Note: the PDK is modified. The flow below ran on ASAP7 with modified .lib files, in which the cells' delays, pin capacitances and power were randomly rescaled. The results are therefore not those of the original ASAP7. The other PDK files (.lef, .gds, wire RC) are unchanged.

File: config.mk
export PLATFORM = asap7
export DESIGN_NAME = alarm_unit_flat
export DESIGN_NICKNAME = d
export VERILOG_FILES = /design/src/rtl/alarm_unit_if.sv /design/src/rtl/alarm_unit.sv /design/src/flat_wrapper.sv
export SDC_FILE = /design/constraint.sdc
export NUM_CORES = 1
export LEC_CHECK = 0
export BUFFER_PORTS_ARGS = -buffer_cell BUFx2_ASAP7_75t_R
export CORE_MARGIN = 1.2
export CORE_UTILIZATION = 35
export CORNER = TC
export DETAILED_ROUTE_END_ITERATION = 10
export PLACE_DENSITY = 0.63
export SETUP_SLACK_MARGIN = 2.0
export SLEW_MARGIN = 20
export SYNTH_ARGS = -nofsm -noshare
export SYNTH_HDL_FRONTEND = slang
export SYNTH_SLANG_ARGS = --single-unit
export TC_NLDM_LIB_FILES = /design/modified/asap7sc7p5t_AO_RVT_TT_nldm_211120.lib /design/modified/asap7sc7p5t_INVBUF_RVT_TT_nldm_220122.lib /design/modified/asap7sc7p5t_OA_RVT_TT_nldm_211120.lib /design/modified/asap7sc7p5t_SIMPLE_RVT_TT_nldm_211120.lib /design/modified/asap7sc7p5t_SEQ_RVT_TT_nldm_220123.lib
File: constraint.sdc
# times in ps, capacitances in fF
create_clock -name clk -period 540 [get_ports clk]
set_clock_uncertainty 15 [all_clocks]
set_input_delay 54 -clock clk [delete_from_list [all_inputs] [get_ports clk]]
set_output_delay 54 -clock clk [all_outputs]
set_load 2 [all_outputs]
File: src/rtl/alarm_unit_if.sv
// alarm_unit_if: time-of-day inputs, alarm programming/control and alarm status bundle
interface alarm_unit_if;
  logic       ena;
  logic [7:0] hh;
  logic [7:0] mm;
  logic [7:0] ss;
  logic       pm;
  logic       arm_en;
  logic       set_valid;
  logic [7:0] set_hh;
  logic [7:0] set_mm;
  logic       set_pm;
  logic       snooze;
  logic       dismiss;
  logic       buzz;
  logic       snoozing;
  logic       armed;
  logic       set_err;
  logic [7:0] al_hh;
  logic [7:0] al_mm;
  logic       al_pm;
  modport master (
    output ena, hh, mm, ss, pm, arm_en, set_valid, set_hh, set_mm, set_pm, snooze, dismiss,
    input  buzz, snoozing, armed, set_err, al_hh, al_mm, al_pm
  );
  modport slave (
    input  ena, hh, mm, ss, pm, arm_en, set_valid, set_hh, set_mm, set_pm, snooze, dismiss,
    output buzz, snoozing, armed, set_err, al_hh, al_mm, al_pm
  );
endinterface

File: src/rtl/alarm_unit.sv
// alarm_unit: 12h BCD alarm with timeout, dismiss and hold-off; snooze built only when ALARM_SNOOZE_EN is defined
module alarm_unit #(
  parameter int RING_SECS   = 60,
  parameter int SNOOZE_SECS = 300
) (
  input logic        clk,
  input logic        reset,
  alarm_unit_if.slave bus
);
`ifdef ALARM_SNOOZE_EN
  typedef enum logic [1:0] {IDLE, ARMED, RINGING, SNOOZE} state_t;
  localparam logic [15:0] SNZ_LAST = 16'(SNOOZE_SECS - 1);
`else
  typedef enum logic [1:0] {IDLE, ARMED, RINGING} state_t;
`endif
  localparam logic [15:0] RING_LAST = 16'(RING_SECS - 1);
  state_t      st, st_n;
  logic [15:0] cnt, cnt_n, cnt_inc;
  logic        hold, hold_n, match, ok, rej, live;
  assign ok = ((bus.set_hh[7:4] == 4'd0 && bus.set_hh[3:0] != 4'd0 && bus.set_hh[3:0] <= 4'd9) ||
               (bus.set_hh[7:4] == 4'd1 && bus.set_hh[3:0] <= 4'd2)) &&
              bus.set_mm[7:4] <= 4'd5 && bus.set_mm[3:0] <= 4'd9;
  assign rej = bus.set_valid & ~ok;
  assign match = {bus.hh, bus.mm, bus.ss, bus.pm} == {bus.al_hh, bus.al_mm, 8'h00, bus.al_pm};
  assign cnt_inc = cnt == 16'hFFFF ? cnt : cnt + 16'd1;
`ifdef ALARM_SNOOZE_EN
  assign live = st == RINGING || st == SNOOZE;
`else
  logic snooze_unused;
  assign snooze_unused = bus.snooze;
  assign live = st == RINGING;
  assign bus.snoozing = 1'b0;
`endif
  always_comb begin
    st_n = st;
    cnt_n = cnt;
    // a rejected load freezes everything, including the hold-off flag
    hold_n = rej ? hold : hold & match;
    if (!bus.arm_en) begin
      st_n = IDLE;
      cnt_n = '0;
    end else if (bus.set_valid) begin
      if (ok && live) begin
        st_n = ARMED;
        hold_n = 1'b0;
        cnt_n = '0;
      end
    end else if (bus.dismiss && live) begin
      st_n = ARMED;
      hold_n = 1'b1;
      cnt_n = '0;
`ifdef ALARM_SNOOZE_EN
    end else if (bus.snooze && st == RINGING) begin
      st_n = SNOOZE;
      cnt_n = '0;
    end else if (st == SNOOZE) begin
      if (bus.ena) begin
        st_n = cnt == SNZ_LAST ? RINGING : SNOOZE;
        cnt_n = cnt == SNZ_LAST ? '0 : cnt_inc;
      end
`endif
    end else if (st == RINGING) begin
      if (bus.ena) begin
        st_n = cnt == RING_LAST ? ARMED : RINGING;
        hold_n = cnt == RING_LAST ? 1'b1 : hold_n;
        cnt_n = cnt == RING_LAST ? '0 : cnt_inc;
      end
    end else if (st == IDLE) begin
      st_n = ARMED;
    end else if (match && !hold) begin
      st_n = RINGING;
    end
  end
  always_ff @(posedge clk) begin
    if (reset) begin
      st <= IDLE;
      cnt <= '0;
      hold <= 1'b0;
      bus.buzz <= 1'b0;
      bus.armed <= 1'b0;
      bus.set_err <= 1'b0;
      bus.al_hh <= 8'h12;
      bus.al_mm <= 8'h00;
      bus.al_pm <= 1'b0;
`ifdef ALARM_SNOOZE_EN
      bus.snoozing <= 1'b0;
`endif
    end else begin
      st <= st_n;
      cnt <= cnt_n;
      hold <= hold_n;
      bus.buzz <= st_n == RINGING;
      bus.armed <= st_n != IDLE;
      bus.set_err <= rej;
      bus.al_hh <= bus.set_valid && ok ? bus.set_hh : bus.al_hh;
      bus.al_mm <= bus.set_valid && ok ? bus.set_mm : bus.al_mm;
      bus.al_pm <= bus.set_valid && ok ? bus.set_pm : bus.al_pm;
`ifdef ALARM_SNOOZE_EN
      bus.snoozing <= st_n == SNOOZE;
`endif
    end
  end
endmodule

File: src/flat_wrapper.sv
// flat-port wrapper written by rule: the top's interface ports become plain ports
module alarm_unit_flat 
#(
  parameter int RING_SECS   = 60,
  parameter int SNOOZE_SECS = 300
)
  (clk, reset, bus_ena, bus_hh, bus_mm, bus_ss, bus_pm, bus_arm_en, bus_set_valid, bus_set_hh, bus_set_mm, bus_set_pm, bus_snooze, bus_dismiss, bus_buzz, bus_snoozing, bus_armed, bus_set_err, bus_al_hh, bus_al_mm, bus_al_pm);
  alarm_unit_if bus_i ();
  input logic clk;
  input logic reset;
  input wire logic [$bits(bus_i.ena)-1:0] bus_ena;
  input wire logic [$bits(bus_i.hh)-1:0] bus_hh;
  input wire logic [$bits(bus_i.mm)-1:0] bus_mm;
  input wire logic [$bits(bus_i.ss)-1:0] bus_ss;
  input wire logic [$bits(bus_i.pm)-1:0] bus_pm;
  input wire logic [$bits(bus_i.arm_en)-1:0] bus_arm_en;
  input wire logic [$bits(bus_i.set_valid)-1:0] bus_set_valid;
  input wire logic [$bits(bus_i.set_hh)-1:0] bus_set_hh;
  input wire logic [$bits(bus_i.set_mm)-1:0] bus_set_mm;
  input wire logic [$bits(bus_i.set_pm)-1:0] bus_set_pm;
  input wire logic [$bits(bus_i.snooze)-1:0] bus_snooze;
  input wire logic [$bits(bus_i.dismiss)-1:0] bus_dismiss;
  output wire logic [$bits(bus_i.buzz)-1:0] bus_buzz;
  output wire logic [$bits(bus_i.snoozing)-1:0] bus_snoozing;
  output wire logic [$bits(bus_i.armed)-1:0] bus_armed;
  output wire logic [$bits(bus_i.set_err)-1:0] bus_set_err;
  output wire logic [$bits(bus_i.al_hh)-1:0] bus_al_hh;
  output wire logic [$bits(bus_i.al_mm)-1:0] bus_al_mm;
  output wire logic [$bits(bus_i.al_pm)-1:0] bus_al_pm;
  assign bus_i.ena = bus_ena;
  assign bus_i.hh = bus_hh;
  assign bus_i.mm = bus_mm;
  assign bus_i.ss = bus_ss;
  assign bus_i.pm = bus_pm;
  assign bus_i.arm_en = bus_arm_en;
  assign bus_i.set_valid = bus_set_valid;
  assign bus_i.set_hh = bus_set_hh;
  assign bus_i.set_mm = bus_set_mm;
  assign bus_i.set_pm = bus_set_pm;
  assign bus_i.snooze = bus_snooze;
  assign bus_i.dismiss = bus_dismiss;
  assign bus_buzz = bus_i.buzz;
  assign bus_snoozing = bus_i.snoozing;
  assign bus_armed = bus_i.armed;
  assign bus_set_err = bus_i.set_err;
  assign bus_al_hh = bus_i.al_hh;
  assign bus_al_mm = bus_i.al_mm;
  assign bus_al_pm = bus_i.al_pm;
  alarm_unit #(.RING_SECS(RING_SECS), .SNOOZE_SECS(SNOOZE_SECS)) u_core (.clk(clk), .reset(reset), .bus(bus_i));
endmodule
File: asap7_excerpts/config.mk
# Some lines of asap7/config.mk
# A value set with ?= is a default, which the design's own settings replace.
export DONT_USE_CELLS          = *x1p*_ASAP7* *xp*_ASAP7*
export DONT_USE_CELLS          += SDF* ICG*
export IO_PLACER_H             ?= M4
export IO_PLACER_V             ?= M5
export PLACE_DENSITY ?= 0.60
export MIN_ROUTING_LAYER       ?= M2
export MIN_CLK_ROUTING_LAYER   ?= M4
export MAX_ROUTING_LAYER       ?= M7
File: asap7_excerpts/tech.lef
# Some lines of asap7/lef/asap7_tech_1x_201209.lef
LAYER M1
  TYPE ROUTING ;
  DIRECTION VERTICAL ;
  PITCH 0.036 ;
  WIDTH 0.018 ;
END M1
LAYER M2
  TYPE ROUTING ;
  DIRECTION HORIZONTAL ;
  WIDTH 0.018 ;
  PITCH 0.045 0.036 ;
END M2
LAYER M3
  TYPE ROUTING ;
  DIRECTION VERTICAL ;
  PITCH 0.036 ;
  WIDTH 0.018 ;
END M3
LAYER M4
  TYPE ROUTING ;
  DIRECTION HORIZONTAL ;
  PITCH 0.048 ;
  WIDTH 0.024 ;
END M4
LAYER M5
  TYPE ROUTING ;
  DIRECTION VERTICAL ;
  PITCH 0.048 ;
  WIDTH 0.024 ;
END M5
LAYER M6
  TYPE ROUTING ;
  DIRECTION HORIZONTAL ;
  PITCH 0.064 ;
  WIDTH 0.032 ;
END M6
LAYER M7
  TYPE ROUTING ;
  DIRECTION VERTICAL ;
  PITCH 0.064 ;
  WIDTH 0.032 ;
  TYPE ROUTING ;
  DIRECTION VERTICAL ;
END M7
# Some lines of asap7/lef/asap7sc7p5t_28_R_1x_220121a.lef
SITE asap7sc7p5t
  CLASS CORE ;
  SIZE 0.054 BY 0.270 ;
END asap7sc7p5t
File: asap7_excerpts/setRC.tcl
# Some lines of asap7/setRC.tcl
# kohm/um and fF/um, for estimates until the routed wires are extracted.
set_layer_rc -layer M2 -resistance 4.62311E-02 -capacitance 1.84542E-01
set_layer_rc -layer M3 -resistance 3.63251E-02 -capacitance 1.53955E-01
set_layer_rc -layer M4 -resistance 2.03083E-02 -capacitance 1.89434E-01
set_layer_rc -layer M5 -resistance 1.93005E-02 -capacitance 1.71593E-01
set_layer_rc -layer M6 -resistance 1.18619E-02 -capacitance 1.76146E-01
set_layer_rc -layer M7 -resistance 1.25311E-02 -capacitance 1.47030E-01
set_wire_rc -signal -resistance 3.23151E-02 -capacitance 1.73323E-01
set_wire_rc -clock -resistance 5.13971E-02 -capacitance 1.44549E-01
File: asap7_excerpts/modified/cells.lib
/* Modified .lib (not the original ASAP7 values) */
/* Excerpt of the modified library that the flow read. It holds, for a selection of cell families,
   the type with the most total area after synthesis of the first run. It also covers part of the
   worst setup path after layout of the first run. Some of that path's arcs have their delay table,
   with only the index points near the path's slews and loads. Where several tables fit an arc's
   edges, the slowest sets its delay; tables that set no delay on this path are left out. Further
   tables are examples, with their first few index points only. All files have the units and
   conditions of the first. Everything else is left out. */
/* /design/modified/asap7sc7p5t_AO_RVT_TT_nldm_211120.lib (modified) */
library (asap7sc7p5t_AO_RVT_TT_nldm_211120) {
  delay_model : table_lookup;
  capacitive_load_unit (1,ff);
  leakage_power_unit : "1pW";
  time_unit : "1ps";
  voltage_unit : "1V";
  nom_voltage : 0.7;
  lu_table_template (delay_template_7x7_x1) {
    variable_1 : input_net_transition;
    variable_2 : total_output_net_capacitance;
  }
  power_lut_template (power_template_7x7_x1) {
    variable_1 : input_transition_time;
    variable_2 : total_output_net_capacitance;
  }
  cell (AO21x1_ASAP7_75t_R) {
    area : 0.08748;
    leakage_power () {
      value : 63.0932;
    }
    pin (Y) {
      direction : output;
      function : "(A1 * A2) + (B)";
      max_capacitance : 46.08;
      timing () {
        related_pin : "A1";
        timing_sense : positive_unate;
        timing_type : combinational;
        cell_fall (delay_template_7x7_x1) {
          index_1 ("80, 160, 320");
          index_2 ("0.72, 1.44");
          values ( \
            "25.075, 27.2631", \
            "32.127, 34.456", \
            "42.208, 44.8293" \
          );
        }
      }
      internal_power () {
        related_pin : "B";
        when : "(!A1 * !A2)";
        rise_power (power_template_7x7_x1) {
          index_1 ("5, 10");
          index_2 ("0.72, 1.44, 2.88");
          values ( \
            "0.107136, 0.111434, 0.114952", \
            "0.102727, 0.106781, 0.110429" \
          );
        }
      }
    }
    pin (A1) {
      direction : input;
      capacitance : 0.544905;
    }
    pin (A2) {
      direction : input;
      capacitance : 0.55862;
    }
    pin (B) {
      direction : input;
      capacitance : 0.559322;
    }
  }
}
/* /design/modified/asap7sc7p5t_INVBUF_RVT_TT_nldm_220122.lib (modified) */
library (asap7sc7p5t_INVBUF_RVT_TT_nldm_211120) {
  lu_table_template (delay_template_7x7_x1) {
    variable_1 : input_net_transition;
    variable_2 : total_output_net_capacitance;
  }
  cell (BUFx2_ASAP7_75t_R) {
    area : 0.0729;
    leakage_power () {
      value : 133.697;
    }
    pin (Y) {
      direction : output;
      function : "A";
      max_capacitance : 92.16;
      timing () {
        related_pin : "A";
        timing_sense : positive_unate;
        timing_type : combinational;
        cell_rise (delay_template_7x7_x1) {
          index_1 ("5, 10, 20");
          index_2 ("1.44, 2.88");
          values ( \
            "20.2241, 24.1837", \
            "22.3471, 26.2235", \
            "26.2051, 30.1077" \
          );
        }
      }
    }
    pin (A) {
      direction : input;
      capacitance : 0.416738;
    }
  }
  cell (INVx1_ASAP7_75t_R) {
    area : 0.04374;
    leakage_power () {
      value : 28.6489;
    }
    pin (Y) {
      direction : output;
      function : "!A";
      max_capacitance : 46.08;
      timing () {
        related_pin : "A";
        timing_sense : negative_unate;
        timing_type : combinational;
        cell_rise (delay_template_7x7_x1) {
          index_1 ("5, 10, 20");
          index_2 ("0.72, 1.44");
          values ( \
            "4.48965, 6.39681", \
            "5.65458, 7.55034", \
            "7.53558, 9.92459" \
          );
        }
      }
    }
    pin (A) {
      direction : input;
      capacitance : 0.52074;
    }
  }
}
/* /design/modified/asap7sc7p5t_OA_RVT_TT_nldm_211120.lib (modified) */
library (asap7sc7p5t_OA_RVT_TT_nldm_211120) {
  lu_table_template (delay_template_7x7_x1) {
    variable_1 : input_net_transition;
    variable_2 : total_output_net_capacitance;
  }
  cell (OA211x2_ASAP7_75t_R) {
    area : 0.11664;
    leakage_power () {
      value : 91.8987;
    }
    pin (Y) {
      direction : output;
      function : "(A1 * B * C) + (A2 * B * C)";
      max_capacitance : 92.16;
      timing () {
        related_pin : "B";
        timing_sense : positive_unate;
        timing_type : combinational;
        when : "(A1 * A2 * C)";
        cell_fall (delay_template_7x7_x1) {
          index_1 ("5, 10");
          index_2 ("1.44, 2.88");
          values ( \
            "38.9499, 43.4", \
            "40.8873, 45.3747" \
          );
        }
      }
    }
    pin (A1) {
      direction : input;
      capacitance : 0.385593;
    }
    pin (A2) {
      direction : input;
      capacitance : 0.408357;
    }
    pin (B) {
      direction : input;
      capacitance : 0.311111;
    }
    pin (C) {
      direction : input;
      capacitance : 0.319519;
    }
  }
}
/* /design/modified/asap7sc7p5t_SIMPLE_RVT_TT_nldm_211120.lib (modified) */
library (asap7sc7p5t_SIMPLE_RVT_TT_nldm_211120) {
  lu_table_template (delay_template_7x7_x1) {
    variable_1 : input_net_transition;
    variable_2 : total_output_net_capacitance;
  }
  power_lut_template (power_template_7x7_x1) {
    variable_1 : input_transition_time;
    variable_2 : total_output_net_capacitance;
  }
  cell (AND3x1_ASAP7_75t_R) {
    area : 0.08748;
    leakage_power () {
      value : 70.532;
    }
    pin (Y) {
      direction : output;
      function : "(A * B * C)";
      max_capacitance : 46.08;
      timing () {
        related_pin : "A";
        timing_sense : positive_unate;
        timing_type : combinational;
        cell_rise (delay_template_7x7_x1) {
          index_1 ("5, 10");
          index_2 ("0.72, 1.44");
          values ( \
            "14.4561, 16.9525", \
            "15.3113, 17.8389" \
          );
        }
      }
    }
    pin (A) {
      direction : input;
      capacitance : 0.57796;
    }
    pin (B) {
      direction : input;
      capacitance : 0.541955;
    }
    pin (C) {
      direction : input;
      capacitance : 0.541244;
    }
  }
  cell (NAND2x1_ASAP7_75t_R) {
    area : 0.08748;
    leakage_power () {
      value : 49.2672;
    }
    pin (Y) {
      direction : output;
      function : "(!A) + (!B)";
      max_capacitance : 46.08;
      timing () {
        related_pin : "A";
        timing_sense : negative_unate;
        timing_type : combinational;
        cell_rise (delay_template_7x7_x1) {
          index_1 ("5, 10");
          index_2 ("0.72, 1.44, 2.88");
          values ( \
            "8.71676, 11.2067, 16.0632", \
            "10.1577, 12.7294, 17.5696" \
          );
        }
      }
    }
    pin (A) {
      direction : input;
      capacitance : 1.01989;
    }
    pin (B) {
      direction : input;
      capacitance : 1.02004;
    }
  }
  cell (NOR2x1_ASAP7_75t_R) {
    area : 0.08748;
    leakage_power () {
      value : 69.7534;
    }
    pin (Y) {
      direction : output;
      function : "(!A * !B)";
      max_capacitance : 46.08;
    }
    pin (A) {
      direction : input;
      capacitance : 0.821115;
    }
    pin (B) {
      direction : input;
      capacitance : 0.834088;
    }
  }
  cell (NOR3x2_ASAP7_75t_R) {
    area : 0.2916;
    pin (Y) {
      direction : output;
      function : "(!A * !B * !C)";
      max_capacitance : 92.16;
      timing () {
        related_pin : "C";
        timing_sense : negative_unate;
        timing_type : combinational;
        cell_rise (delay_template_7x7_x1) {
          index_1 ("10, 20, 40");
          index_2 ("2.88, 5.76");
          values ( \
            "15.9774, 21.5198", \
            "18.2736, 23.8436", \
            "21.5739, 27.677" \
          );
        }
      }
    }
    pin (A) {
      direction : input;
      capacitance : 2.18354;
    }
    pin (B) {
      direction : input;
      capacitance : 2.13539;
    }
    pin (C) {
      direction : input;
      capacitance : 1.96987;
    }
  }
  cell (OR4x1_ASAP7_75t_R) {
    area : 0.10206;
    leakage_power () {
      value : 64.8436;
    }
    pin (Y) {
      direction : output;
      function : "(A) + (B) + (C) + (D)";
      max_capacitance : 46.08;
    }
    pin (A) {
      direction : input;
      capacitance : 0.530596;
    }
    pin (B) {
      direction : input;
      capacitance : 0.491151;
    }
    pin (C) {
      direction : input;
      capacitance : 0.487522;
    }
    pin (D) {
      direction : input;
      capacitance : 0.504836;
    }
  }
  cell (OR4x2_ASAP7_75t_R) {
    area : 0.11664;
    pin (Y) {
      direction : output;
      function : "(A) + (B) + (C) + (D)";
      max_capacitance : 92.16;
      timing () {
        related_pin : "C";
        timing_sense : positive_unate;
        timing_type : combinational;
        cell_fall (delay_template_7x7_x1) {
          index_1 ("20, 40");
          index_2 ("1.44, 2.88, 5.76, 11.52");
          values ( \
            "32.0574, 35.207, 40.1792, 48.2166", \
            "34.6348, 37.7873, 42.7477, 50.7934" \
          );
        }
      }
    }
    pin (A) {
      direction : input;
      capacitance : 0.528884;
    }
    pin (B) {
      direction : input;
      capacitance : 0.490904;
    }
    pin (C) {
      direction : input;
      capacitance : 0.488008;
    }
    pin (D) {
      direction : input;
      capacitance : 0.503507;
    }
  }
  cell (TIELOx1_ASAP7_75t_R) {
    area : 0.04374;
    leakage_power () {
      value : 1.1258;
    }
    pin (L) {
      direction : output;
      function : "0";
    }
  }
  cell (XNOR2x2_ASAP7_75t_R) {
    area : 0.16038;
    leakage_power () {
      value : 250.729;
    }
    pin (Y) {
      direction : output;
      function : "(A * B) + (!A * !B)";
      max_capacitance : 92.16;
      timing () {
        related_pin : "A";
        timing_sense : positive_unate;
        timing_type : combinational;
        when : "B";
        cell_rise (delay_template_7x7_x1) {
          index_1 ("5, 10, 20");
          index_2 ("1.44, 2.88, 5.76");
          values ( \
            "14.7471, 17.2359, 21.5099", \
            "15.5247, 18.0131, 22.288", \
            "17.0386, 19.5188, 23.7778" \
          );
        }
      }
      internal_power () {
        related_pin : "B";
        when : "!A";
        rise_power (power_template_7x7_x1) {
          index_1 ("5, 10, 20");
          index_2 ("1.44, 2.88, 5.76");
          values ( \
            "0.597423, 0.606985, 0.616382", \
            "0.592593, 0.601759, 0.610811", \
            "0.58548, 0.594646, 0.604214" \
          );
        }
      }
    }
    pin (A) {
      direction : input;
      capacitance : 1.01156;
    }
    pin (B) {
      direction : input;
      capacitance : 0.977962;
    }
  }
}
/* /design/modified/asap7sc7p5t_SEQ_RVT_TT_nldm_220123.lib (modified) */
library (asap7sc7p5t_SEQ_RVT_TT_nldm_220123) {
  lu_table_template (delay_template_7x7) {
    variable_1 : input_net_transition;
    variable_2 : total_output_net_capacitance;
  }
  power_lut_template (passive_power_template_7x1) {
    variable_1 : input_transition_time;
  }
  cell (DFFHQNx1_ASAP7_75t_R) {
    area : 0.2916;
    leakage_power () {
      value : 199.871;
    }
    pin (QN) {
      direction : output;
      function : "IQN";
      max_capacitance : 46.08;
      timing () {
        related_pin : "CLK";
        timing_sense : non_unate;
        timing_type : rising_edge;
        cell_fall (delay_template_7x7) {
          index_1 ("20, 40, 80");
          index_2 ("2.88, 5.76, 11.52");
          values ( \
            "45.4076, 54.2327, 68.8826", \
            "49.4033, 58.2299, 72.8907", \
            "54.8995, 63.7315, 78.3861" \
          );
        }
      }
    }
    pin (CLK) {
      direction : input;
      capacitance : 0.507968;
      internal_power () {
        when : "(!D * !QN)";
        fall_power (passive_power_template_7x1) {
          index_1 ("5, 10, 20");
          values ( \
            "1.05012, 1.04384, 1.03305" \
          );
        }
      }
    }
    pin (D) {
      direction : input;
      capacitance : 0.59794;
    }
    ff (IQN,IQNN) {
      clocked_on : "CLK";
      next_state : "!D";
    }
  }
}
# results with the modified .lib
# [Word level (Yosys, flattened, before mapping)]
# Cells that the tools add are included.
[classes] magnitude_cmp=4 mux=24 reduce_logical=19 eq_ne=8 bitwise=4 n_addsub=1
[op_table] operator="$mux W16" count=7
[op_table] operator="$eq A25 B25 Y1" count=1
[op_table] operator="$mux W2" count=9
[op_table] operator="$add A16 B1 Y16 const B" count=1
[op_table] operator="$eq A16 B16 Y1 const B" count=1
[op_table] operator="$eq A16 B6 Y1 const B" count=1
[op_table] operator="$logic_and A1 B1 Y1" count=9
[op_table] operator="$le A4 B4 Y1 const B" count=2
[op_table] operator="$mux W1" count=8
[op_table] operator="$reduce_bool A3 Y1" count=2
[op_table] operator="$eq A2 B2 Y1 const B" count=2
[op_table] operator="$eq A4 B1 Y1 const B" count=1
[op_table] operator="$le A4 B2 Y1 const B" count=1
[op_table] operator="$le A4 B3 Y1 const B" count=1
[op_table] operator="$logic_not A4 Y1" count=1
[op_table] operator="$ne A4 B4 Y1 const B" count=1
[op_table] operator="$reduce_and A4 Y1" count=1
[op_table] operator="$reduce_bool A4 Y1" count=1
[op_table] operator="$and A1 B1 Y1" count=2
[op_table] operator="$logic_not A2 Y1" count=1
[op_table] operator="$ne A2 B1 Y1 const B" count=1
[op_table] operator="$not A1 Y1" count=2
[op_table] operator="$reduce_bool A2 Y1" count=1
[op_table] operator="$reduce_or A2 Y1" count=1
[op_table] operator="other kinds (2)" count=2
[word_totals] reg_bits=39 output_inout_bits=21 wordCells=69 in_bits=49

# [Logic depth before layout (Yosys ltp)]
# Gate-level depths: netlist of the first run.
[logic_depth] word_depth=15 mapped_depth=8

# [Least setup slack after synthesis of the first run]
# Ideal clock, no wire load.
[synth_path] path_kind="flip-flop to flip-flop" startpoint="register u_core.cnt[7]" endpoint="register u_core.cnt[4]" arrival_ps=252.4 stages_incl_launch_ff=9 setup_slack_ps=269.0 setup_time_ps=3.7 path_cell_list="DFFHQNx1 -> BUFx6f -> OR4x1 -> OR4x2 -> NOR3x2 -> AOI211x1 -> AO21x1 -> OA211x2 -> BUFx6f"
[synth_via] elab_chain_cells=6 word_cells_on_any_way=9 classes_between="3 x eq/ne; 5 x mux; 1 x reduce/logical"
[synth_rtl] element="from (decl)" line="alarm_unit.sv:18" text="logic [15:0] cnt, cnt_n, cnt_inc;"
[synth_rtl] element="from (signal assigned)" line="alarm_unit.sv:90" text="cnt <= cnt_n;"
[synth_rtl] element="$eq A16 B6 Y1" line="alarm_unit.sv:66" text="cnt_n = cnt == RING_LAST ? '0 : cnt_inc;"
[synth_rtl] element="$mux W16" line="alarm_unit.sv:66"
[synth_rtl] element="$mux W16" line="alarm_unit.sv:63" text="if (bus.ena) begin"
[synth_rtl] element="$mux W16" line="alarm_unit.sv:62" text="end else if (st == RINGING) begin"
[synth_rtl] element="$mux W16" line="alarm_unit.sv:48" text="end else if (bus.dismiss && live) begin"
[synth_rtl] element="$mux W16" line="alarm_unit.sv:42" text="end else if (bus.set_valid) begin"
# Several ways; a longest one is shown, not always the timed one. The select of a mux whose other input is x is not followed.
# A chain may end at the register's enable or synchronous reset.

# [Worst setup path in the final report of the first run]
[layout_path] startpoint="register u_core.cnt[0]" endpoint="register u_core.cnt[4]"
[layout_via] elab_chain_cells=7 word_cells_on_any_way=11 classes_between="1 x add/sub; 3 x eq/ne; 6 x mux; 1 x reduce/logical"
[layout_rtl] element="$add A16 B1 Y16" line="alarm_unit.sv:25" text="assign cnt_inc = cnt == 16'hFFFF ? cnt : cnt + 16'd1;"
[layout_rtl] element="$mux W16" line="alarm_unit.sv:25"
[layout_rtl] element="$mux W16" line="alarm_unit.sv:66"
[layout_rtl] element="$mux W16" line="alarm_unit.sv:63"
[layout_rtl] element="$mux W16" line="alarm_unit.sv:62"
[layout_rtl] element="$mux W16" line="alarm_unit.sv:48"
[layout_rtl] element="$mux W16" line="alarm_unit.sv:42"
# Several ways; a longest one is shown, not always the timed one. The select of a mux whose other input is x is not followed.

# [Cells and area after synthesis of the first run, for the excerpt's cell types]
[synth_cells_by_type] lib_cell="DFFHQNx1" count=39 area_um2=11.372
[synth_cells_by_type] lib_cell="XNOR2x2" count=17 area_um2=2.726
[synth_cells_by_type] lib_cell="AO21x1" count=29 area_um2=2.537
[synth_cells_by_type] lib_cell="OA211x2" count=14 area_um2=1.633
[synth_cells_by_type] lib_cell="INVx1" count=36 area_um2=1.575
[synth_cells_by_type] lib_cell="BUFx2" count=21 area_um2=1.531
[synth_cells_by_type] lib_cell="AND3x1" count=12 area_um2=1.050
[synth_cells_by_type] lib_cell="OR4x1" count=9 area_um2=0.919
[synth_cells_by_type] lib_cell="NAND2x1" count=8 area_um2=0.700
[synth_cells_by_type] lib_cell="NOR2x1" count=6 area_um2=0.525
[synth_cells_by_type] lib_cell="NOR3x2" count=1 area_um2=0.292
[synth_cells_by_type] lib_cell="OR4x2" count=1 area_um2=0.117
[synth_cells_by_type] lib_cell="TIELOx1" count=1 area_um2=0.044
[synth_cells_by_type] lib_cell="types not in the excerpt (19)" count=83 area_um2=10.119
[synth_cells_by_type] lib_cell="total" count=277 area_um2=35.138

# [Worst setup path after layout of the first run, arc by arc]
# Extracted parasitics: loads include the wires, and delays are computed at the effective capacitance, not at the whole load.
[layout_launch] path_kind="flip-flop to flip-flop" launch_clock_arrival_ps=60.1
[layout_path_arcs] lib_cell="DFFHQNx1" pins="CLK->QN" edges="rise->fall" input_wire_delay_ps=0.0 in_slew_ps=40.3 fanout=5 load_fF=3.10 cell_delay_ps=50.0
[layout_path_arcs] lib_cell="OR3x1" pins="A->Y" edges="fall->fall" input_wire_delay_ps=0.2 in_slew_ps=26.2 fanout=7 load_fF=4.46 cell_delay_ps=30.9
[layout_path_arcs] lib_cell="OR4x2" pins="C->Y" edges="fall->fall" input_wire_delay_ps=0.6 in_slew_ps=26.0 fanout=5 load_fF=5.25 cell_delay_ps=39.6
[layout_path_arcs] lib_cell="NOR3x2" pins="C->Y" edges="fall->rise" input_wire_delay_ps=1.0 in_slew_ps=22.2 fanout=5 load_fF=3.97 cell_delay_ps=20.6
[layout_path_arcs] lib_cell="AOI211x1" pins="A1->Y" edges="rise->fall" input_wire_delay_ps=0.3 in_slew_ps=30.8 fanout=10 load_fF=8.92 cell_delay_ps=44.1
[layout_path_arcs] lib_cell="AO21x1" pins="A1->Y" edges="fall->fall" input_wire_delay_ps=2.8 in_slew_ps=85.7 fanout=1 load_fF=0.37 cell_delay_ps=24.5
[layout_path_arcs] lib_cell="OA211x2" pins="B->Y" edges="fall->fall" input_wire_delay_ps=0.0 in_slew_ps=6.5 fanout=1 load_fF=0.63 cell_delay_ps=37.0
[layout_capture] arrival_ps=311.8 t_required_ps=586.1 setup_slack_ps=274.3

# results with the modified .lib
==> flow_summary_export.csv, run 1 <==
group,metric,value,unit
outcome,status,"completed",
clocking,cts_buffer_depth,2,
timing,fin_tns_setup,0,ps
floorplan,dieArea,154,um^2
synth,ys.warnings.count,1,
place,dp.cells,391,
finish,final_cell_mix,"BUFx2, DFFHQNx1, INVx1, AO21x1, XNOR2x2",
floorplan,die-height,12.4,um
place,gp_congestion,0.541,
power,swShare,16.1,%
synth,yosys.area.top_type,"DFFHQNx1",
routing,via_per_inst,6.59,
routing,wl,736,um
floorplan,die_w,12.4,um
routing,dr_total_vias,2621,
grt,grt_pass1_vias,2585,
flow_run,maxCapViolCount,0,
synth,syn_area,35.1,um^2
timing,finalMaxSlewViolations,0,
critical_path,endpoint_kind,"flop",
finish,antenna_cells,0,
finish,layout-drive-gt1-share,43.3,%
synth,avgSynthCellArea,0.127,um^2
timing,worst_slew_pin_slew,99.3,ps
finish,layout.nets,376,
power,leakagePower,26.6,nW
synth,synth_nets,326,
critical_path,crit_path_start_kind,"flop",
critical_path,path_class,"reg2reg",
routing,first_pass_iters,4,
critical_path,worstPathRequired,586,ps
timing,min_period,266,ps
power,p_seq_share,70.4,%
clocking,path_clk_slew,42,ps
clocking,clock_latency,62,ps
clocking,cts_tree,"built",
timing,finalCritPeriodShare,49.2,%
synth,yosysTopAreaCellShare,32.4,%
place,dp_hpwl,576,um
timing,rsz0062_at_grt,"false",
finish,syn_to_final_growth,15.2,%
synth,syn_inst,277,
floorplan,start_util,36.4,%
critical_path,cp_max_fo,10,
critical_path,worstPathArrival,312,ps
clocking,postCtsSetupBuffers,0,
clocking,cts_sinks,39,
floorplan,ioPinCount,70,
finish,fin_cells,398,
timing,setup_viol,0,
synth,synth_area_leaders,"DFFHQNx1, XNOR2x2, AO21x1",
power,pwr-share-clk,18.9,%
clocking,h-tree-depth,2,
timing,fmax,3760,MHz
timing,slew_headroom,69.0,%
power,p_switching,0.0000357,W
clocking,cts_inserted_buffers,5,
grt,grt_usage,5.88,%
grt,grt_overflow,0,
finish,mostFrequentLayoutCell,"BUFx2",
grt,grt_max_degree,20,
floorplan,core,96.6,um^2
floorplan,rows,36,
routing,drt_iter0_drc,33,
synth,yosysUniqueCellTypes,32,
timing,hold_slack,13.7,ps
synth,ys_ff_latch,39,
power,internal_power,0.000186,W
power,power_density,5480,nW/um^2
timing,final-hold-violation-count,0,
power,total_power,0.000222,W
synth,ys_async_sr_fraction,0,%
place,portBuffers,67,
power,combPwrFrac,10.7,%
power,ir_drop,1.28,mV
routing,drc,0,
synth,synth_seq_area_share,32.4,%
grt,grt_pass1_wl,1170,um
worst_hold_path,hold_path.class,"in2reg",
clocking,ctsResizeCount,0,
clocking,root_buffer,"BUFx2",
synth,synth_ff_type,"DFFHQNx1",
routing,ant_nets,0,
routing,routedWlPerCell,1.85,um
[final timing paths]
kind                                            startpoint                          endpoint  slack, ps  cells past startpoint
worst min-delay path                         bus_set_hh[1]  u_core.bus.al_hh[1]$_SDFFE_PP1P_         14                      3
worst max-delay path            u_core.cnt[0]$_SDFFE_PP0P_        u_core.cnt[4]$_SDFFE_PP0P_        274                      6
worst min register to register     u_core.st[1]$_SDFF_PP0_           u_core.st[1]$_SDFF_PP0_         24                      1
worst max register to register  u_core.cnt[0]$_SDFFE_PP0P_        u_core.cnt[4]$_SDFFE_PP0P_        274                      6
[flip-flops by register name (all words and copies together), names as in the netlist]
register and cells:
u_core.bus.al_hh 8, u_core.bus.al_mm 8, u_core.bus.al_pm 1, u_core.bus.armed 1, u_core.bus.buzz 1, u_core.bus.set_err 1
u_core.cnt 16, u_core.hold 1, u_core.st 2
[cell type report]
class / instances / area, um^2
fillers: 507 / 56.1
multi-input cells: 176 / 20.0
flip-flops and latches: 39 / 11.4
tie cells: 1 / 0.0437
well taps: 72 / 2.10
inverters: 36 / 1.57
clock buffers: 5 / 0.365
clock inverters: 1 / 0.0437
repair buffers: 68 / 4.96
[critical path, stage by stage (launching register included)]
cell and delay [ps]:
DFFHQNx1 50, OR3x1 31, OR4x2 40, NOR3x2 21, AOI211x1 44, AO21x1 25
OA211x2 37
[metal layers]
layer  global-route usage (%)  up-vias  wire, um
M1                          -     1066         -
M2                       12.7     1370       285
M3                       10.9      142       329
M4                       3.12       43        76
M5                       2.27        0        45
M6                          0        0         0
M7                          0        -         0
[power by group through the flow]
stage	clock, W	sequential (W)	combinational [W]
2_1_floorplan	0	0.000163	0.0000137
3_3_place_gp	0	0.000163	0.0000234
3_5_place_dp	0	0.000163	0.0000236
4_1_cts	0.0000427	0.000156	0.0000238
5_1_grt	0.0000453	0.000156	0.0000247
6_report	0.0000419	0.000156	0.0000237
[cells by family after synthesis]
kind of cell	after synthesis	synth area share, %
other cells	1	0.124
buf+inv	61	10.5
simple gates	79	22.6
compound gates	80	26.7
xor+xnor	17	7.76
flops	39	32.4
[cell usage after synthesis, drive strengths merged (3+ instances only)]
library cell,instances
DFFHQN,39
INV,36
NAND2,8
OR2,6
AOI211,4
AO32,6
OAI21,4
NOR2,6
AND3,12
BUF,25
AND5,5
XNOR2,17
OR4,10
AND4,6
OA21,11
OR5,4
OR3,8
OA211,14
AOI21,4
AO21,29
NOR3,4
AO31,3
AND2,9
[metrics by stage]
step / instance area (um^2) / setup slack (ps) / utilization (%)
6_report: 40.5 / 274 / 41.9
4_1_cts: 40.5 / 272 / 41.9
5_1_grt: 40.5 / 262 / 41.9
3_3_place_gp: 40.0 / 234 / 41.4
3_5_place_dp: 40.0 / 234 / 41.4
2_1_floorplan: 35.1 / 269 / -
[timing repair]
item                                   4_1_cts  5_1_grt
setup endpoints to repair                    0        0
endpoints found under the hold margin        2        0
hold buffers                                 1        0
Power figures use the tool's default switching activity.
==> inputs of run 2 (changes only) <==
clock period = 260 ps   (was 540 ps; I/O delays follow)
# results with the modified .lib
==> flow_summary_export.csv, run 2 (synthesized netlist as in run 1, its figures left out) <==
group,metric,value,unit
timing,rsz0062_at_grt,"false",
routing,via_per_inst,6.41,
floorplan,die-height,12.4,um
timing,worst_slew_pin_slew,90.2,ps
clocking,path_clk_slew,48,ps
grt,grt_pass1_vias,2809,
timing,finalMaxSlewViolations,0,
timing,fmax,4180,MHz
finish,fin_cells,447,
timing,fin_tns_setup,0,ps
critical_path,path_class,"reg2reg",
grt,grt_pass1_wl,1260,um
finish,syn_to_final_growth,26.6,%
grt,grt_usage,6.24,%
routing,drc,0,
finish,fillers,506,
timing,finalCritPeriodShare,92.0,%
timing,layout_setup_ws,20.7,ps
clocking,ctsResizeCount,0,
clocking,cts_tree,"built",
power,ir_drop,2.76,mV
floorplan,core,96.6,um^2
worst_hold_path,hold_path.class,"in2reg",
finish,regMostFlops,"u_core.cnt",
routing,first_pass_iters,2,
critical_path,worstPathArrival,294,ps
floorplan,dieArea,154,um^2
finish,mostFrequentLayoutCell,"BUFx2",
flow_run,maxCapViolCount,0,
routing,ant_nets,0,
clocking,clock_latency,65,ps
timing,slew_headroom,71.8,%
routing,drt_iter0_drc,61,
critical_path,cp_slowest_cell,"DFFHQNx1",
place,dp_hpwl,609,um
finish,antenna_cells,0,
routing,wl,784,um
floorplan,die_w,12.4,um
timing,min_period,239,ps
critical_path,path_cells,"OR3x1 > OR4x2 > NOR3x2 > AOI211x1 > AO21x1 > OA211x2",
clocking,h-tree-depth,2,
place,dp.cells,415,
clocking,cts_inserted_buffers,5,
critical_path,slowest_delay,48,ps
routing,routedWlPerCell,1.75,um
clocking,cts_sinks,39,
finish,final_cell_mix,"BUFx2, DFFHQNx1, INVx1, AO21x1, BUFx3",
floorplan,start_util,36.4,%
routing,dr_total_vias,2867,
timing,setup_viol,0,
routing,wl_m2,301,um
floorplan,rows,36,
critical_path,cp_max_fo,10,
routing,m4_length,74,um
outcome,status,"completed",
place,post-place-ws,-0.991,ps
grt,grt_overflow,0,
critical_path,worstPathRequired,314,ps
clocking,root_buffer,"BUFx2",
finish,fin_util,46.1,%
clocking,cts_buffer_depth,2,
power,total_power,0.000484,W
critical_path,crit_path_start_kind,"flop",
routing,wl_m3,358,um
clocking,postCtsSetupBuffers,0,
place,portBuffers,67,
power,leakagePower,32.6,nW
finish,layout.nets,423,
timing,final-hold-violation-count,0,
finish,reg_top3,"u_core.cnt (16), u_core.bus.al_hh (8), u_core.bus.al_mm (8)",
critical_path,endpoint_kind,"flop",
grt,grt_max_degree,19,
finish,largest_register_ffs,16,
finish,layout-drive-gt1-share,50.7,%
floorplan,ioPinCount,70,
power,power_density,10900,nW/um^2
place,gp_congestion,0.542,
-- run 2: cell count changes in the layout (fill, tap and decap cells not counted), sizes merged --
| cell | before | now |
|---|---|---|
| INV | 37 | 39 |
| BUF | 73 | 120 |
-- run 2: path summary, 6_finish.rpt --
check	start	end	slack (ps)	depth (start not counted)
max reg2reg	u_core.cnt[1]$_SDFFE_PP0P_	u_core.cnt[2]$_SDFFE_PP0P_	21	6
min	bus_pm	u_core.st[1]$_SDFF_PP0_	2	5
min reg2reg	u_core.st[1]$_SDFF_PP0_	u_core.st[1]$_SDFF_PP0_	25	1
max	u_core.cnt[1]$_SDFFE_PP0P_	u_core.cnt[2]$_SDFFE_PP0P_	21	6
-- run 2: metal layers --
layer  vias up  part of all wire [%]  global-route usage (%)
M7           -                     0                       0
M4          45                   9.4                    2.78
M5           0                   6.3                    2.22
M6           0                     0                       0
M2        1499                    38                    13.4
M1        1162                     -                       -
M3         161                    46                    12.2
-- run 2: area by class of cell --
class	instances	area (um^2)	share of cell area (%)
Tap cell	72	2.10	4.72
Clock inverter	3	0.219	0.491
Inverter	36	1.57	3.54
Tie cell	1	0.0437	0.0983
Multi-Input combinational cell	176	20.0	45.0
Timing Repair Buffer	115	8.79	19.8
Sequential cell	39	11.4	25.6
Clock buffer	5	0.365	0.819
-- run 2: per-stage QoR --
step,hold slack (ps),cell area (um^2)
after floorplan,14.2,35.2
after global placement,24.8,42.2
after detailed placement,24.6,42.2
after CTS,0.377,44.2
after global routing,0.0409,44.5
final,2.24,44.5
-- run 2: where the power goes --
| group | total, W | internal (W) | switching [W] |
|---|---|---|---|
| clock network | 0.0000990 | 0.0000354 | 0.0000636 |
| logic | 0.0000614 | 0.0000415 | 0.0000198 |
| registers | 0.000324 | 0.000323 | 0.000000664 |
| total | 0.000484 | 0.000400 | 0.0000841 |
-- run 2: worst max-delay path: cells and delay by family, from the launching register on --
kind / cells / cell delay (ps)
flip-flops: 1 / 48
AND/OR/NAND/NOR: 3 / 72
AO/OA/AOI/OAI: 3 / 108
-- run 2: what timing repair did --
action | 4_1_cts | 5_1_grt
hold buffers | 20 | 4
endpoints found under the hold margin | 21 | 4
endpoints found under the setup margin | 0 | 0
==> inputs of run 3 (changes only) <==
CELL_PAD_IN_SITES_DETAIL_PLACEMENT = 0   (was unset)
CELL_PAD_IN_SITES_GLOBAL_PLACEMENT = 1   (was unset)
PLACE_DENSITY = 0.76   (was 0.63)
# results with the modified .lib
==> flow_summary_export.csv, run 3 (synthesized netlist as in run 1, its figures left out) <==
group,metric,value,unit
outcome,status,"completed",
finish,fillers,498,
clocking,cts_tree,"built",
finish,layout.nets,419,
worst_hold_path,hold_path.class,"in2reg",
clocking,h-tree-depth,2,
timing,final-hold-violation-count,0,
floorplan,dieArea,154,um^2
critical_path,slowest_delay,46,ps
power,leakagePower,32.8,nW
timing,finalMaxSlewViolations,0,
floorplan,rows,36,
grt,grt_pass1_wl,1230,um
floorplan,die-height,12.4,um
routing,ant_nets,0,
finish,final_cell_mix,"BUFx2, DFFHQNx1, INVx1, AO21x1, BUFx3",
finish,final_area,44.3,um^2
grt,grt_overflow,0,
critical_path,worst_r2r_path_depth,8,
critical_path,endpoint_kind,"flop",
finish,fin_util,45.8,%
floorplan,die_w,12.4,um
critical_path,path_class,"reg2reg",
floorplan,core,96.6,um^2
grt,grt_pass1_vias,2751,
place,portBuffers,67,
routing,wl,766,um
routing,routedWlPerCell,1.73,um
routing,dr_total_vias,2765,
finish,reg_top3,"u_core.cnt (16), u_core.bus.al_hh (8), u_core.bus.al_mm (8)",
critical_path,worstReg2RegEnd,"u_core.bus.armed$_SDFF_PP0_",
routing,drc,0,
timing,slew_headroom,71.0,%
clocking,path_clk_slew,45,ps
finish,largest_register_ffs,16,
critical_path,worstPathRequired,301,ps
place,gp_congestion,0.536,
critical_path,crit_path_start_kind,"flop",
flow_run,maxCapViolCount,0,
worst_hold_path,hold_depth,4,
clocking,ctsResizeCount,0,
timing,worst_slew_pin_slew,92.9,ps
clocking,clock_latency,65,ps
clocking,hold_buffers,19,
finish,antenna_cells,0,
clocking,cts_inserted_buffers,5,
floorplan,ioPinCount,70,
finish,regMostFlops,"u_core.cnt",
floorplan,start_util,36.4,%
finish,syn_to_final_growth,26.0,%
critical_path,crit_buf_inv,2,
timing,min_period,243,ps
timing,rsz0062_at_grt,"false",
routing,drt_iter0_drc,59,
critical_path,r2r-start,"u_core.bus.al_hh[2]$_SDFFE_PP0P_",
clocking,cts_sinks,39,
critical_path,cp_max_fo,3,
clocking,root_buffer,"BUFx2",
power,ir_drop,3.33,mV
critical_path,cp_slowest_cell,"DFFHQNx1",
clocking,cts_buffer_depth,2,
grt,grt_max_degree,19,
timing,setup_viol,0,
routing,via_per_inst,6.24,
critical_path,reg2reg_slack,17,ps
critical_path,path_cells,"XNOR2x2 > OR4x1 > OR4x1 > BUFx2 > OR5x1 > BUFx2 > AOI21x1 > AO21x1",
critical_path,worstPathArrival,285,ps
grt,grt_usage,6.06,%
timing,finalCritPeriodShare,93.5,%
place,dp_hpwl,611,um
worst_hold_path,min_to,"u_core.bus.al_hh[4]$_SDFFE_PP1P_",
place,placed_area,42.3,um^2
timing,fmax,4110,MHz
finish,layout-drive-gt1-share,50.1,%
power,power_density,10900,nW/um^2
worst_hold_path,holdCritStartpoint,"bus_set_hh[4]",
routing,first_pass_iters,2,
critical_path,cp_top_family,"simple AND/OR/NAND/NOR gates",
clocking,postCtsSetupBuffers,0,
finish,mostFrequentLayoutCell,"BUFx2",
==> run 3: cell types whose count changed in the layout (fill, tap and decap cells not counted) <==
cell	previous run	this run
BUFx2	96	91
BUFx6f	1	2
==> run 3: worst min-delay path, cell delays in order <==
cell,delay (ps)
BUFx2,21
BUFx3,23
OR2x2,15
AO21x1,13
==> run 3: metal layers <==
layer	track usage (%)	wire [um]	vias up
M4	2.15	67	39
M3	11.9	348	136
M6	0	0	0
M1	-	-	1154
M7	0	0	-
M2	13.8	312	1436
M5	1.68	38	0
==> run 3: power breakdown <==
group	switching, W	leakage [nW]	internal, W
Clock	0.0000640	0.463	0.0000355
Combinational	0.0000193	24.9	0.0000393
Sequential	0.000000641	7.42	0.000323
==> run 3: worst max path at each step <==
stage | from | end | slack [ps] | cells past startpoint
2_1_floorplan | u_core.cnt[7]$_SDFFE_PP0P_ | u_core.cnt[2]$_SDFFE_PP0P_ | -7 | 8
3_3_place_gp | bus_set_hh[4] | u_core.cnt[9]$_SDFFE_PP0P_ | -2 | 7
3_5_place_dp | bus_set_hh[4] | u_core.cnt[9]$_SDFFE_PP0P_ | -2 | 7
4_1_cts | u_core.bus.al_hh[2]$_SDFFE_PP0P_ | u_core.bus.armed$_SDFF_PP0_ | 14 | 8
5_1_grt | u_core.bus.al_hh[2]$_SDFFE_PP0P_ | u_core.bus.armed$_SDFF_PP0_ | 9 | 8
6_report | u_core.bus.al_hh[2]$_SDFFE_PP0P_ | u_core.bus.armed$_SDFF_PP0_ | 17 | 8
==> run 3: final cells by class <==
| type | instances | area (um^2) | area share [%] |
|---|---|---|---|
| clock buffer | 5 | 0.365 | 0.823 |
| clock inverter | 3 | 0.219 | 0.494 |
| inverter | 36 | 1.57 | 3.56 |
| multi-input combinational | 176 | 20.0 | 45.2 |
| sequential | 39 | 11.4 | 25.7 |
| tap | 72 | 2.10 | 4.74 |
| tie | 1 | 0.0437 | 0.0988 |
| timing repair buffer | 111 | 8.57 | 19.4 |
==> run 3: through the flow <==
step	hold slack, ps	instances	total power (W)	TNS [ps]	worst slack (ps)
global route	0.400	443	0.000491	0	8.62
finish	3.23	443	0.000482	0	16.9
CTS	1.34	443	0.000484	0	14.1
global placement	24.5	416	0.000393	-2.22	-2.22
floorplan	14.2	277	0.000367	-10.5	-7.00
detailed placement	24.6	416	0.000393	-2.43	-2.43
